### config.mk
export PLATFORM = asap7
export DESIGN_NAME = address_offset_writer
export DESIGN_NICKNAME = d
export VERILOG_FILES = /design/src/rtl/address_offset_writer.sv
export SDC_FILE = /design/constraint.sdc
export NUM_CORES = 1
export LEC_CHECK = 0
export BUFFER_PORTS_ARGS = -buffer_cell BUFx4_ASAP7_75t_R
export CAP_MARGIN = 20
export CORE_MARGIN = 1.2
export CORE_UTILIZATION = 45
export CORNER = WC
export DETAILED_ROUTE_END_ITERATION = 8
export PLACE_DENSITY = 0.8
export SLEW_MARGIN = 20
export SYNTH_ARGS = -nofsm -noshare
export SYNTH_HDL_FRONTEND = slang
export SYNTH_SLANG_ARGS = --single-unit
### constraint.sdc
# times in ps, capacitances in fF
create_clock -name clock -period 385 [get_ports clock]
set_input_delay 77 -clock clock [delete_from_list [all_inputs] [get_ports clock]]
set_output_delay 77 -clock clock [all_outputs]
set_load 0.5 [all_outputs]
### src/rtl/address_offset_writer.sv
// Write-side producer for the PO/DO offset memories: decodes datapath result writes and
// slots host-loaded entries into the owning thread's cycle. Optional macro: OFFSET_WRITER_COLLISION_COUNT_EN.
`timescale 1ns/1ps
module address_offset_writer #(
    parameter int WORD_WIDTH         = 36,
    parameter int WRITE_ADDR_WIDTH   = 10,
    parameter int ADDR_WIDTH         = 10,
    parameter int PO_INCR_WIDTH      = 4,
    parameter int PO_ENTRY_WIDTH     = PO_INCR_WIDTH + ADDR_WIDTH,
    parameter int PO_ENTRY_COUNT     = 4,
    parameter int PO_ADDR_WIDTH      = 2,
    parameter logic [WRITE_ADDR_WIDTH-1:0] PO_BASE = 10'h3F0,
    parameter logic [WRITE_ADDR_WIDTH-1:0] DO_ADDR = 10'h3F8,
    parameter int THREAD_COUNT       = 8,
    parameter int THREAD_COUNT_WIDTH = 3,
    parameter int INITIAL_THREAD     = 0
) (
    input  logic                          clock,
    input  logic                          reset,
    input  logic                          write_en,
    input  logic [WRITE_ADDR_WIDTH-1:0]   write_addr,
    input  logic [WORD_WIDTH-1:0]         write_data,
    input  logic                          load_valid,
    output logic                          load_ready,
    input  logic                          load_is_do,
    input  logic [THREAD_COUNT_WIDTH-1:0] load_thread,
    input  logic [PO_ADDR_WIDTH-1:0]      load_entry,
    input  logic [PO_ENTRY_WIDTH-1:0]     load_data,
    output logic                          load_done,
    output logic                          po_wren,
    output logic [PO_ADDR_WIDTH-1:0]      po_write_addr,
    output logic [PO_ENTRY_WIDTH-1:0]     po_write_data,
    output logic                          do_wren,
    output logic [ADDR_WIDTH-1:0]         do_write_data
`ifdef OFFSET_WRITER_COLLISION_COUNT_EN
    ,
    output logic [15:0]                   collision_count
`endif
);

    localparam logic [WRITE_ADDR_WIDTH:0] PO_END =
        {1'b0, PO_BASE} + (WRITE_ADDR_WIDTH+1)'(PO_ENTRY_COUNT);
    localparam logic [THREAD_COUNT_WIDTH-1:0] LAST_THREAD  = THREAD_COUNT_WIDTH'(THREAD_COUNT - 1);
    localparam logic [THREAD_COUNT_WIDTH-1:0] FIRST_THREAD = THREAD_COUNT_WIDTH'(INITIAL_THREAD);

    typedef enum logic {
        IDLE,
        WAIT_SLOT
    } state_t;

    state_t                          state;
    logic [THREAD_COUNT_WIDTH-1:0]   slot_thread;
    logic [THREAD_COUNT_WIDTH-1:0]   req_thread;
    logic                            req_is_do;
    logic [PO_ADDR_WIDTH-1:0]        req_entry;
    logic [PO_ENTRY_WIDTH-1:0]       req_data;

    logic [WRITE_ADDR_WIDTH-1:0]     po_offset;
    logic                            po_hit;
    logic                            do_hit;
    logic                            slot_match;
    logic                            host_blocked;
    logic                            issue;
    logic                            collide;
    logic                            host_po;
    logic                            host_do;
    logic                            unused_bits;

    assign po_offset    = write_addr - PO_BASE;
    assign po_hit       = write_en && (write_addr >= PO_BASE) && ({1'b0, write_addr} < PO_END);
    assign do_hit       = write_en && (write_addr == DO_ADDR);
    assign slot_match   = (state == WAIT_SLOT) && (slot_thread == req_thread);
    // The datapath owns the slot; the host only loses when both target the same memory.
    assign host_blocked = req_is_do ? do_hit : po_hit;
    assign issue        = slot_match && !host_blocked;
    assign collide      = slot_match && host_blocked;
    assign host_po      = issue && !req_is_do;
    assign host_do      = issue && req_is_do;
    assign load_ready   = (state == IDLE);
    assign unused_bits  = ^{write_data[WORD_WIDTH-1:PO_ENTRY_WIDTH],
                            po_offset[WRITE_ADDR_WIDTH-1:PO_ADDR_WIDTH]};

    always_ff @(posedge clock or posedge reset) begin
        if (reset) begin
            slot_thread <= FIRST_THREAD;
        end else if (slot_thread == LAST_THREAD) begin
            slot_thread <= '0;
        end else begin
            slot_thread <= slot_thread + 1'b1;
        end
    end

    always_ff @(posedge clock or posedge reset) begin
        if (reset) begin
            state      <= IDLE;
            req_thread <= '0;
            req_is_do  <= 1'b0;
            req_entry  <= '0;
            req_data   <= '0;
            load_done  <= 1'b0;
        end else begin
            load_done <= issue;
            case (state)
                IDLE: begin
                    if (load_valid) begin
                        req_thread <= load_thread;
                        req_is_do  <= load_is_do;
                        req_entry  <= load_entry;
                        req_data   <= load_data;
                        state      <= WAIT_SLOT;
                    end
                end
                WAIT_SLOT: begin
                    if (issue) begin
                        state <= IDLE;
                    end
                end
                default: state <= IDLE;
            endcase
        end
    end

    always_ff @(posedge clock or posedge reset) begin
        if (reset) begin
            po_wren       <= 1'b0;
            po_write_addr <= '0;
            po_write_data <= '0;
            do_wren       <= 1'b0;
            do_write_data <= '0;
        end else begin
            po_wren <= po_hit || host_po;
            do_wren <= do_hit || host_do;
            if (po_hit) begin
                po_write_addr <= po_offset[PO_ADDR_WIDTH-1:0];
                po_write_data <= write_data[PO_ENTRY_WIDTH-1:0];
            end else if (host_po) begin
                po_write_addr <= req_entry;
                po_write_data <= req_data;
            end
            if (do_hit) begin
                do_write_data <= write_data[ADDR_WIDTH-1:0];
            end else if (host_do) begin
                do_write_data <= req_data[ADDR_WIDTH-1:0];
            end
        end
    end

`ifdef OFFSET_WRITER_COLLISION_COUNT_EN
    always_ff @(posedge clock or posedge reset) begin
        if (reset) begin
            collision_count <= '0;
        end else if (collide && (collision_count != 16'hFFFF)) begin
            collision_count <= collision_count + 16'd1;
        end
    end
`endif

endmodule

==> flow_metrics.env, run 1 <==
export IMPL_max_slew_worst_pin_slew_ps=189
export IMPL_dieArea_um2=125
export IMPL_syn_area_per_cell_um2=0.169
export IMPL_p_per_area_nw_per_um2=11100
export IMPL_ios=100
export IMPL_ys_seq_area_share_pct=57.8
export IMPL_seqCellArea_um2=20.1
export IMPL_startpoint_type="flip-flop"
export IMPL_post_place_ws_ps=-23.0
export IMPL_cp_data_arrival_time_ps=474
export IMPL_routed_wirelength_um=768
export IMPL_slowest_delay_ps=121
export IMPL_multi_input_area_um2=11.7
export IMPL_skew_ps=10.6
export IMPL_fin_util_pct=66.8
export IMPL_ys_seq_elements=53
export IMPL_peakVddDrop_mv=2.95
export IMPL_worst_path_buf_inv=1
export IMPL_numCtsBuffers=5
export IMPL_critPathCaptureType="flip-flop"
export IMPL_port_buffers=77
export IMPL_period_minus_slack_ps=391
export IMPL_grtUsageTotal_pct=7.58
export IMPL_ctsHoldBuffers=0
export IMPL_worstPathCellList="XOR2x2 > OR5x2 > AO21x1 > BUFx6f > OA222x2"
export IMPL_violations="setup timing"
export IMPL_ys_warn_count=1
export IMPL_grt_max_degree=28
export IMPL_vias=2648
export IMPL_cts_buffer_depth=2
export IMPL_ant_nets=0
export IMPL_grt_pass1_vias=2484
export IMPL_rsz0062_at_grt="true"
export IMPL_dr_first_iter_drc_count=55
export IMPL_vias_per_cell=6.33
export IMPL_path_clk_slew_ps=71
export IMPL_rows=31
export IMPL_fmax_mhz=2560
export IMPL_htree_levels=2
export IMPL_mostFrequentLayoutCell="BUFx4"
export IMPL_cp_max_fo=11
export IMPL_whs_ps=16.4
export IMPL_post_route_drc_count=0
export IMPL_required_ps=468
export IMPL_clock_sinks=53
export IMPL_cts_tree="built"
export IMPL_hp_class="input port to async pin"
export IMPL_cp_top_family="flip-flops"
export IMPL_finalCritPeriodShare_pct=102
export IMPL_mappedNetlistArea_um2=34.7
export IMPL_nFillCells=380
export IMPL_die_h_um=11.2
export IMPL_grt_pass1_wl_um=1200
export IMPL_nNetsFinal=426
export IMPL_setup_slack_ps=-6.19
export IMPL_final_cell_mix="BUFx4 (77), DFFASRHQNx1 (53), TIEHIx1 (53)"
export IMPL_hpwl_um=561
export IMPL_clk_insertion_delay_late_ps=86
export IMPL_status="complete, but fails checks"
export IMPL_synthCells=205
export IMPL_leakagePower_nw=483
export IMPL_areaGrowthSynthToFinish_pct=39.9
export IMPL_critPathKind="flip-flop to flip-flop"
export IMPL_setup_viol=10
export IMPL_final_hold_viol_count=0
export IMPL_cpMaxStageDelayCell="DFFASRHQNx1"
export IMPL_die_w_um=11.2
export IMPL_maxCapViolations=0
export IMPL_grt_overflow=0
export IMPL_final_layout_size_suffix_gt1_share_pct=51.7
export IMPL_wire_per_inst_um=1.84
export IMPL_gp_congestion=0.547
export IMPL_total_power_w=0.000541
export IMPL_initial_core_util_pct=47.7
export IMPL_synth_cell_types=24
export IMPL_slew_viol_final=0
export IMPL_cts_root_buffer="BUFx2"
export IMPL_coreArea_um2=72.8
export IMPL_first_pass_iters=4
export IMPL_num_antenna_cells=0
export IMPL_slew_headroom_pct=40.9
## metal layers
| metal | vias to the layer above | wire length (um) | GRT usage (%) |
|---|---|---|---|
| M4 | 41 | 123 | 3.75 |
| M2 | 1434 | 257 | 16.7 |
| M6 | 0 | 0 | 0 |
| M5 | 0 | 32 | 2.24 |
| M1 | 950 | - | - |
| M7 | - | 0 | 0 |
| M3 | 223 | 355 | 14.6 |
## stage by stage
step / setup TNS, ps / cell area, um2 / std cells
final: -45.2 / 48.6 / 418
after global placement: -264 / 47.3 / 404
after detailed placement: -362 / 47.3 / 404
after CTS: -30.1 / 48.4 / 415
after global routing: -156 / 48.6 / 418
after floorplan: -18.3 / 37.0 / 257
## cell usage after synthesis
| cell type | number | area, um2 |
|---|---|---|
| AO21x2 | 1 | 0.102 |
| OR4x1 | 1 | 0.102 |
| DFFASRHQNx1 | 53 | 20.1 |
| OR3x2 | 1 | 0.102 |
| XNOR2x2 | 4 | 0.642 |
| INVx1 | 51 | 2.23 |
| AND4x1 | 3 | 0.306 |
| BUFx6f | 2 | 0.292 |
| NAND2x1 | 7 | 0.612 |
| AO31x2 | 1 | 0.233 |
| BUFx3 | 2 | 0.175 |
| OR5x2 | 1 | 0.131 |
| AO22x1 | 1 | 0.131 |
| BUFx2 | 4 | 0.292 |
| AND2x2 | 1 | 0.0875 |
| OA21x2 | 20 | 2.04 |
| XOR2x2 | 4 | 0.642 |
| AO21x1 | 1 | 0.0875 |
| NOR2x1 | 1 | 0.0875 |
| TIEHIx1 | 1 | 0.0437 |
| OA222x2 | 26 | 4.55 |
| NOR3x1 | 1 | 0.160 |
| AND5x1 | 1 | 0.117 |
| OR2x2 | 17 | 1.49 |
## path summary, 6_finish.rpt
path	cells past startpoint	endpoint	slack, ps	start
min in group clock	2	req_thread[1]	21	load_thread[1]
max	5	do_write_data[8]	-6	req_thread[2]
max in group asynchronous	3	req_data[2]	247	reset
min reg2reg	2	req_data[12]	104	req_data[12]
min	2	req_thread[0]	16	reset
max reg2reg	5	do_write_data[8]	-6	req_thread[2]
## sequential cells by signal, summed over array words and instances, names as in the netlist, 2 cells and up
name and cells:
req_entry 2, po_write_addr 2, slot_thread 3, req_data 14
do_write_data 10, po_write_data 14, req_thread 3
## area by class of cell
cell class,count,area share [%]
clock inverter,1,0.150
multi-input combinational,93,24.1
tie,53,4.77
clock buffer,6,1.17
inverter,51,4.62
timing repair buffer,99,20.1
sequential,53,41.3
tap,62,3.72
## worst reg2reg max path, stage by stage (launching register included)
cell         delay (ps)
DFFASRHQNx1         121
XOR2x2               55
OR5x2                85
AO21x1               43
BUFx6f               36
OA222x2              49
## power by group
group / switching, W / leakage [nW] / total (W) / internal, W
Combinational: 0.0000919 / 336 / 0.000250 / 0.000158
Clock: 0.0000380 / 10.0 / 0.0000581 / 0.0000201
Sequential: 0.0000191 / 137 / 0.000233 / 0.000213
## logic make-up (layout without fill, tap and decap cells)
family / count (synthesis) / in the layout / synth area share, %
buffers and inverters: 59 / 157 / 8.60
other: 1 / 53 / 0.126
and+or+nand+nor: 34 / 35 / 9.19
xor gates and xnor gates: 8 / 8 / 3.69
DFF: 53 / 53 / 57.8
AOI/OAI and AO/OA: 50 / 50 / 20.6
## repair_timing
item                                    CTS  global route
cloned                                    1             0
gates resized for setup                   1             0
pin swaps                                 2             4
endpoints found under the setup margin   27            27
setup buffers                             3             3
Power figures use the tool's default switching activity.
==> run 2: changes to the inputs <==
Settings changed: CORE_UTILIZATION 45 to 46, PLACE_DENSITY 0.8 to 0.81.
==> flow_metrics.env, run 2 (synthesized netlist as in run 1, its figures left out) <==
export IMPL_status="complete, no violations"
export IMPL_nFillCells=387
export IMPL_wire_per_inst_um=1.89
export IMPL_cts_tree="built"
export IMPL_whs_ps=20.6
export IMPL_grt_pass1_wl_um=1260
export IMPL_mostFrequentLayoutCell="BUFx4"
export IMPL_num_antenna_cells=0
export IMPL_clk_insertion_delay_late_ps=88
export IMPL_dieArea_um2=123
export IMPL_vias=2661
export IMPL_dr_first_iter_drc_count=99
export IMPL_slew_headroom_pct=48.4
export IMPL_port_buffers=77
export IMPL_critPathCaptureType="flip-flop"
export IMPL_first_pass_iters=6
export IMPL_nNetsFinal=423
export IMPL_grtUsageTotal_pct=8.04
export IMPL_vias_per_cell=6.40
export IMPL_finalCritPeriodShare_pct=99.9
export IMPL_fin_util_pct=67.2
export IMPL_final_cells=416
export IMPL_rows=31
export IMPL_setup_viol=0
export IMPL_cp_data_arrival_time_ps=471
export IMPL_holdPathStages=2
export IMPL_rr_worst_depth=4
export IMPL_cp_top_family="simple AND/OR/NAND/NOR gates"
export IMPL_required_ps=471
export IMPL_hp_class="input port to flip-flop"
export IMPL_dp_cells=403
export IMPL_htree_levels=2
export IMPL_fmax_mhz=2600
export IMPL_max_slew_worst_pin_slew_ps=165
export IMPL_skew_ps=9.74
export IMPL_r2r_start="req_thread[0]"
export IMPL_cts_root_buffer="BUFx2"
export IMPL_coreArea_um2=72.3
export IMPL_hp_start="load_thread[1]"
export IMPL_slew_viol_final=0
export IMPL_clock_sinks=53
export IMPL_gp_congestion=0.533
export IMPL_die_w_um=11.1
export IMPL_ctsHoldBuffers=0
export IMPL_grt_pass1_vias=2521
export IMPL_peakVddDrop_mv=2.92
export IMPL_multi_input_area_um2=11.9
export IMPL_numCtsBuffers=5
export IMPL_min_to="req_thread[1]"
export IMPL_cts_buffer_depth=2
export IMPL_cp_max_fo=9
export IMPL_p_per_area_nw_per_um2=11200
export IMPL_worst_r2r_endpoint="po_write_data[7]"
export IMPL_final_layout_size_suffix_gt1_share_pct=52.3
export IMPL_cpMaxStageDelayCell="DFFASRHQNx1"
export IMPL_critPathKind="flip-flop to flip-flop"
export IMPL_period_minus_slack_ps=385
export IMPL_final_cell_mix="BUFx4 (77), DFFASRHQNx1 (53), TIEHIx1 (53)"
export IMPL_reg_largest_list="po_write_data (14), req_data (14), do_write_data (10)"
export IMPL_rsz0062_at_grt="true"
export IMPL_grt_overflow=0
export IMPL_final_hold_viol_count=0
export IMPL_worst_path_buf_inv=0
export IMPL_reg2reg_setup_slack_ps=0.3
export IMPL_leakagePower_nw=488
export IMPL_grt_max_degree=54
export IMPL_worstPathCellList="XOR2x2 > OR4x1 > OR3x2 > OA222x2"
export IMPL_seqCellArea_um2=20.1
export IMPL_hpwl_um=579
export IMPL_slowest_delay_ps=124
export IMPL_maxCapViolations=0
export IMPL_post_route_drc_count=0
export IMPL_path_clk_slew_ps=72
export IMPL_startpoint_type="flip-flop"
export IMPL_areaGrowthSynthToFinish_pct=40.0
export IMPL_ios=100
export IMPL_ant_nets=0
export IMPL_die_h_um=11.1
export IMPL_routed_wirelength_um=788
export IMPL_initial_core_util_pct=48.0
run 2: routing by layer:
layer	global-route usage [%]	wire, um	vias to the layer above
M7	0	0	-
M6	0	0	0
M5	2.03	28	0
M4	3.46	100	35
M3	16.0	379	204
M2	17.9	279	1475
M1	-	-	947
run 2: worst max path at each step:
stage                         startpoint               end  slack [ps]  cells past startpoint
after floorplan           slot_thread[0]  po_write_data[0]          -3                      5
after global placement     write_addr[8]  do_write_data[9]         -24                      5
after detailed placement   write_addr[8]  do_write_data[9]         -25                      5
after CTS                 slot_thread[2]  po_write_data[7]           4                      4
after global routing       req_thread[2]  po_write_data[1]          -2                      5
final                      req_thread[0]  po_write_data[7]         0.3                      4
run 2: area by class of cell:
| cell class | instances | share of cell area (%) |
|---|---|---|
| Tie cell | 53 | 4.77 |
| Clock buffer | 7 | 1.32 |
| Sequential cell | 53 | 41.3 |
| Multi-Input combinational cell | 94 | 24.4 |
| Inverter | 51 | 4.65 |
| Clock inverter | 1 | 0.240 |
| Tap cell | 62 | 3.72 |
| Timing Repair Buffer | 95 | 19.6 |
run 2: report_power, final:
group / total (W) / leakage (nW) / internal, W / switching [W]
clock: 0.0000636 / 12.0 / 0.0000228 / 0.0000408
combinational: 0.000246 / 339 / 0.000155 / 0.0000905
sequential: 0.000235 / 137 / 0.000213 / 0.0000210
run 2: metrics by stage:
stage,power (W),instance area [um2],TNS (ps),worst slack [ps]
4_1_cts,0.000545,48.5,0,3.75
6_report,0.000544,48.6,0,0.264
2_1_floorplan,0.000390,37.0,-18.3,-2.90
5_1_grt,0.000563,48.6,-11.6,-2.08
3_3_place_gp,0.000476,47.3,-416,-23.9
3_5_place_dp,0.000481,47.3,-448,-24.7
run 2: what timing repair did:
item / CTS / global route
setup buffers: 2 / 1
endpoints found under the setup margin: 28 / 20
gates cloned: 2 / 0
resized for setup: 3 / 2
pin swaps: 1 / 3
==> run 3: changes to the inputs <==
Settings changed: CORE_ASPECT_RATIO set to 0.7, GPL_TIMING_DRIVEN set to 0.
==> flow_metrics.env, run 3 (synthesized netlist as in run 1, its figures left out) <==
export IMPL_worst_path_buf_inv=1
export IMPL_busiest_layer="M2"
export IMPL_reg_largest_list="po_write_data (14), req_data (14), do_write_data (10)"
export IMPL_hp_class="input port to flip-flop"
export IMPL_worstPathCellList="XOR2x2 > OR5x2 > AO21x2 > BUFx2 > OA222x2"
export IMPL_whs_ps=22.9
export IMPL_critPathCaptureType="flip-flop"
export IMPL_seqPwrFrac_pct=43.0
export IMPL_required_ps=472
export IMPL_slew_headroom_pct=59.0
export IMPL_path_clk_slew_ps=68
export IMPL_final_cell_mix="BUFx4 (77), DFFASRHQNx1 (53), TIEHIx1 (53)"
export IMPL_fmax_mhz=2570
export IMPL_nNetsFinal=427
export IMPL_rsz0062_at_grt="true"
export IMPL_p_comb_share_pct=46.9
export IMPL_dieArea_um2=124
export IMPL_cts_root_buffer="BUFx2"
export IMPL_place_area_um2=47.0
export IMPL_die_w_um=12.8
export IMPL_cp_data_arrival_time_ps=477
export IMPL_slowest_delay_ps=121
export IMPL_peakVddDrop_mv=4.14
export IMPL_cp_max_fo=3
export IMPL_first_pass_iters=4
export IMPL_grt_overflow=0
export IMPL_hpwl_um=618
export IMPL_final_layout_size_suffix_gt1_share_pct=52.5
export IMPL_vias=2630
export IMPL_grt_max_degree=26
export IMPL_fin_util_pct=67.6
export IMPL_p_per_area_nw_per_um2=11100
export IMPL_swShare_pct=28.1
export IMPL_startpoint_type="flip-flop"
export IMPL_numCtsBuffers=5
export IMPL_period_minus_slack_ps=390
export IMPL_critPathKind="flip-flop to flip-flop"
export IMPL_multi_input_area_um2=11.6
export IMPL_setup_viol=9
export IMPL_final_area_um2=49.0
export IMPL_dr_first_iter_drc_count=66
export IMPL_gp_congestion=0.545
export IMPL_die_h_um=9.67
export IMPL_clock_sinks=53
export IMPL_power_switching_w=0.000152
export IMPL_reg2reg_setup_slack_ps=-5
export IMPL_port_buffers=77
export IMPL_coreArea_um2=72.4
export IMPL_ios=100
export IMPL_slew_viol_final=0
export IMPL_cp_top_family="flip-flops"
export IMPL_initial_core_util_pct=48.0
export IMPL_seqCellArea_um2=20.1
export IMPL_grt_pass1_vias=2559
export IMPL_use_m3_pct=15.8
export IMPL_grtUsagem2_pct=17.6
export IMPL_rows=26
export IMPL_cpMaxStageDelayCell="DFFASRHQNx1"
export IMPL_htree_levels=2
export IMPL_wl_m4_um=131
export IMPL_maxCapViolations=0
export IMPL_status="complete, but fails checks"
export IMPL_route_m3_wl_um=367
export IMPL_max_slew_worst_pin_slew_ps=131
export IMPL_total_power_w=0.000542
export IMPL_cts_buffer_depth=2
export IMPL_violations="setup timing"
export IMPL_setup_slack_ps=-4.79
export IMPL_nFillCells=375
export IMPL_cts_tree="built"
export IMPL_routed_wirelength_um=811
export IMPL_grtUsageTotal_pct=8.17
export IMPL_clk_insertion_delay_late_ps=86
export IMPL_wire_per_inst_um=1.98
export IMPL_num_antenna_cells=0
export IMPL_grt_pass1_wl_um=1250
export IMPL_p_int_w=0.000389
export IMPL_mostFrequentLayoutCell="BUFx4"
export IMPL_grt_use_m4_pct=4.20
export IMPL_m2_length_um=279
export IMPL_vias_per_cell=6.41
export IMPL_finalCritPeriodShare_pct=101
export IMPL_final_hold_viol_count=0
export IMPL_clock_power_share_pct=10.1
export IMPL_areaGrowthSynthToFinish_pct=40.9
export IMPL_post_route_drc_count=0
export IMPL_leakagePower_nw=501
export IMPL_ant_nets=0
export IMPL_skew_ps=8.91
[run 3: cell types whose count changed in the layout (fill, tap and decap cells not counted), sizes merged]
cell	previous run	this run
AO21	3	2
OR3	2	1
BUF	102	108
[run 3: power groups by stage]
stage	Sequential (W)	Clock, W	Combinational, W
floorplan	0.000237	0	0.000153
global placement	0.000239	0	0.000236
detailed placement	0.000240	0	0.000242
CTS	0.000233	0.0000552	0.000252
global route	0.000236	0.0000583	0.000268
finish	0.000233	0.0000548	0.000254
[run 3: area by class of cell]
class,count,share of cell area (%)
plain buffers,8,1.79
clock buffers,7,1.04
clock inverters,1,0.179
inverters,51,4.65
multi-input cells,92,23.8
flip-flops and latches,53,41.0
well taps,52,3.10
tie cells,53,4.73
repair buffers,93,19.7
[run 3: path summary, 6_finish.rpt]
path / startpoint / endpoint / cells after the start
worst max-delay path: req_thread[1] / do_write_data[7] / 5
worst min-delay path: load_thread[0] / req_thread[0] / 2
worst max register to register: req_thread[1] / do_write_data[7] / 5
worst min register to register: req_data[11] / req_data[11] / 2
max in group asynchronous: reset / po_wren / 5
min in group asynchronous: reset / req_entry[1] / 3
[run 3: stage by stage]
stage               std cells  TNS (ps)  setup WS (ps)
global placement          386     -2010          -31.3
detailed placement        388      -562          -27.9
CTS                       408     -12.6          -3.85
finish                    410     -30.2          -4.79
global route              410      -213          -13.3
floorplan                 257     -18.3          -2.90
[run 3: repair_timing]
action | in CTS | in global routing
cloned | 0 | 1
setup buffers | 11 | 1
pin swaps | 3 | 5
hold buffers | 1 | 0
resized for setup | 1 | 7
setup endpoints to repair | 22 | 33
endpoints found under the hold margin | 11 | 0
[run 3: layer usage]
layer | vias up | part of all wire (%)
M1 | 951 | -
M2 | 1414 | 34
M3 | 228 | 45
M4 | 37 | 16
M5 | 0 | 4.1
M6 | 0 | 0
M7 | - | 0
[run 3: worst register-to-register path: cells and delay by family (launching register included)]
family | cells | stage delay [ps]
flops | 1 | 121
compound gates | 2 | 97
simple gates | 1 | 83
xor+xnor | 1 | 55
buf+inv | 1 | 35
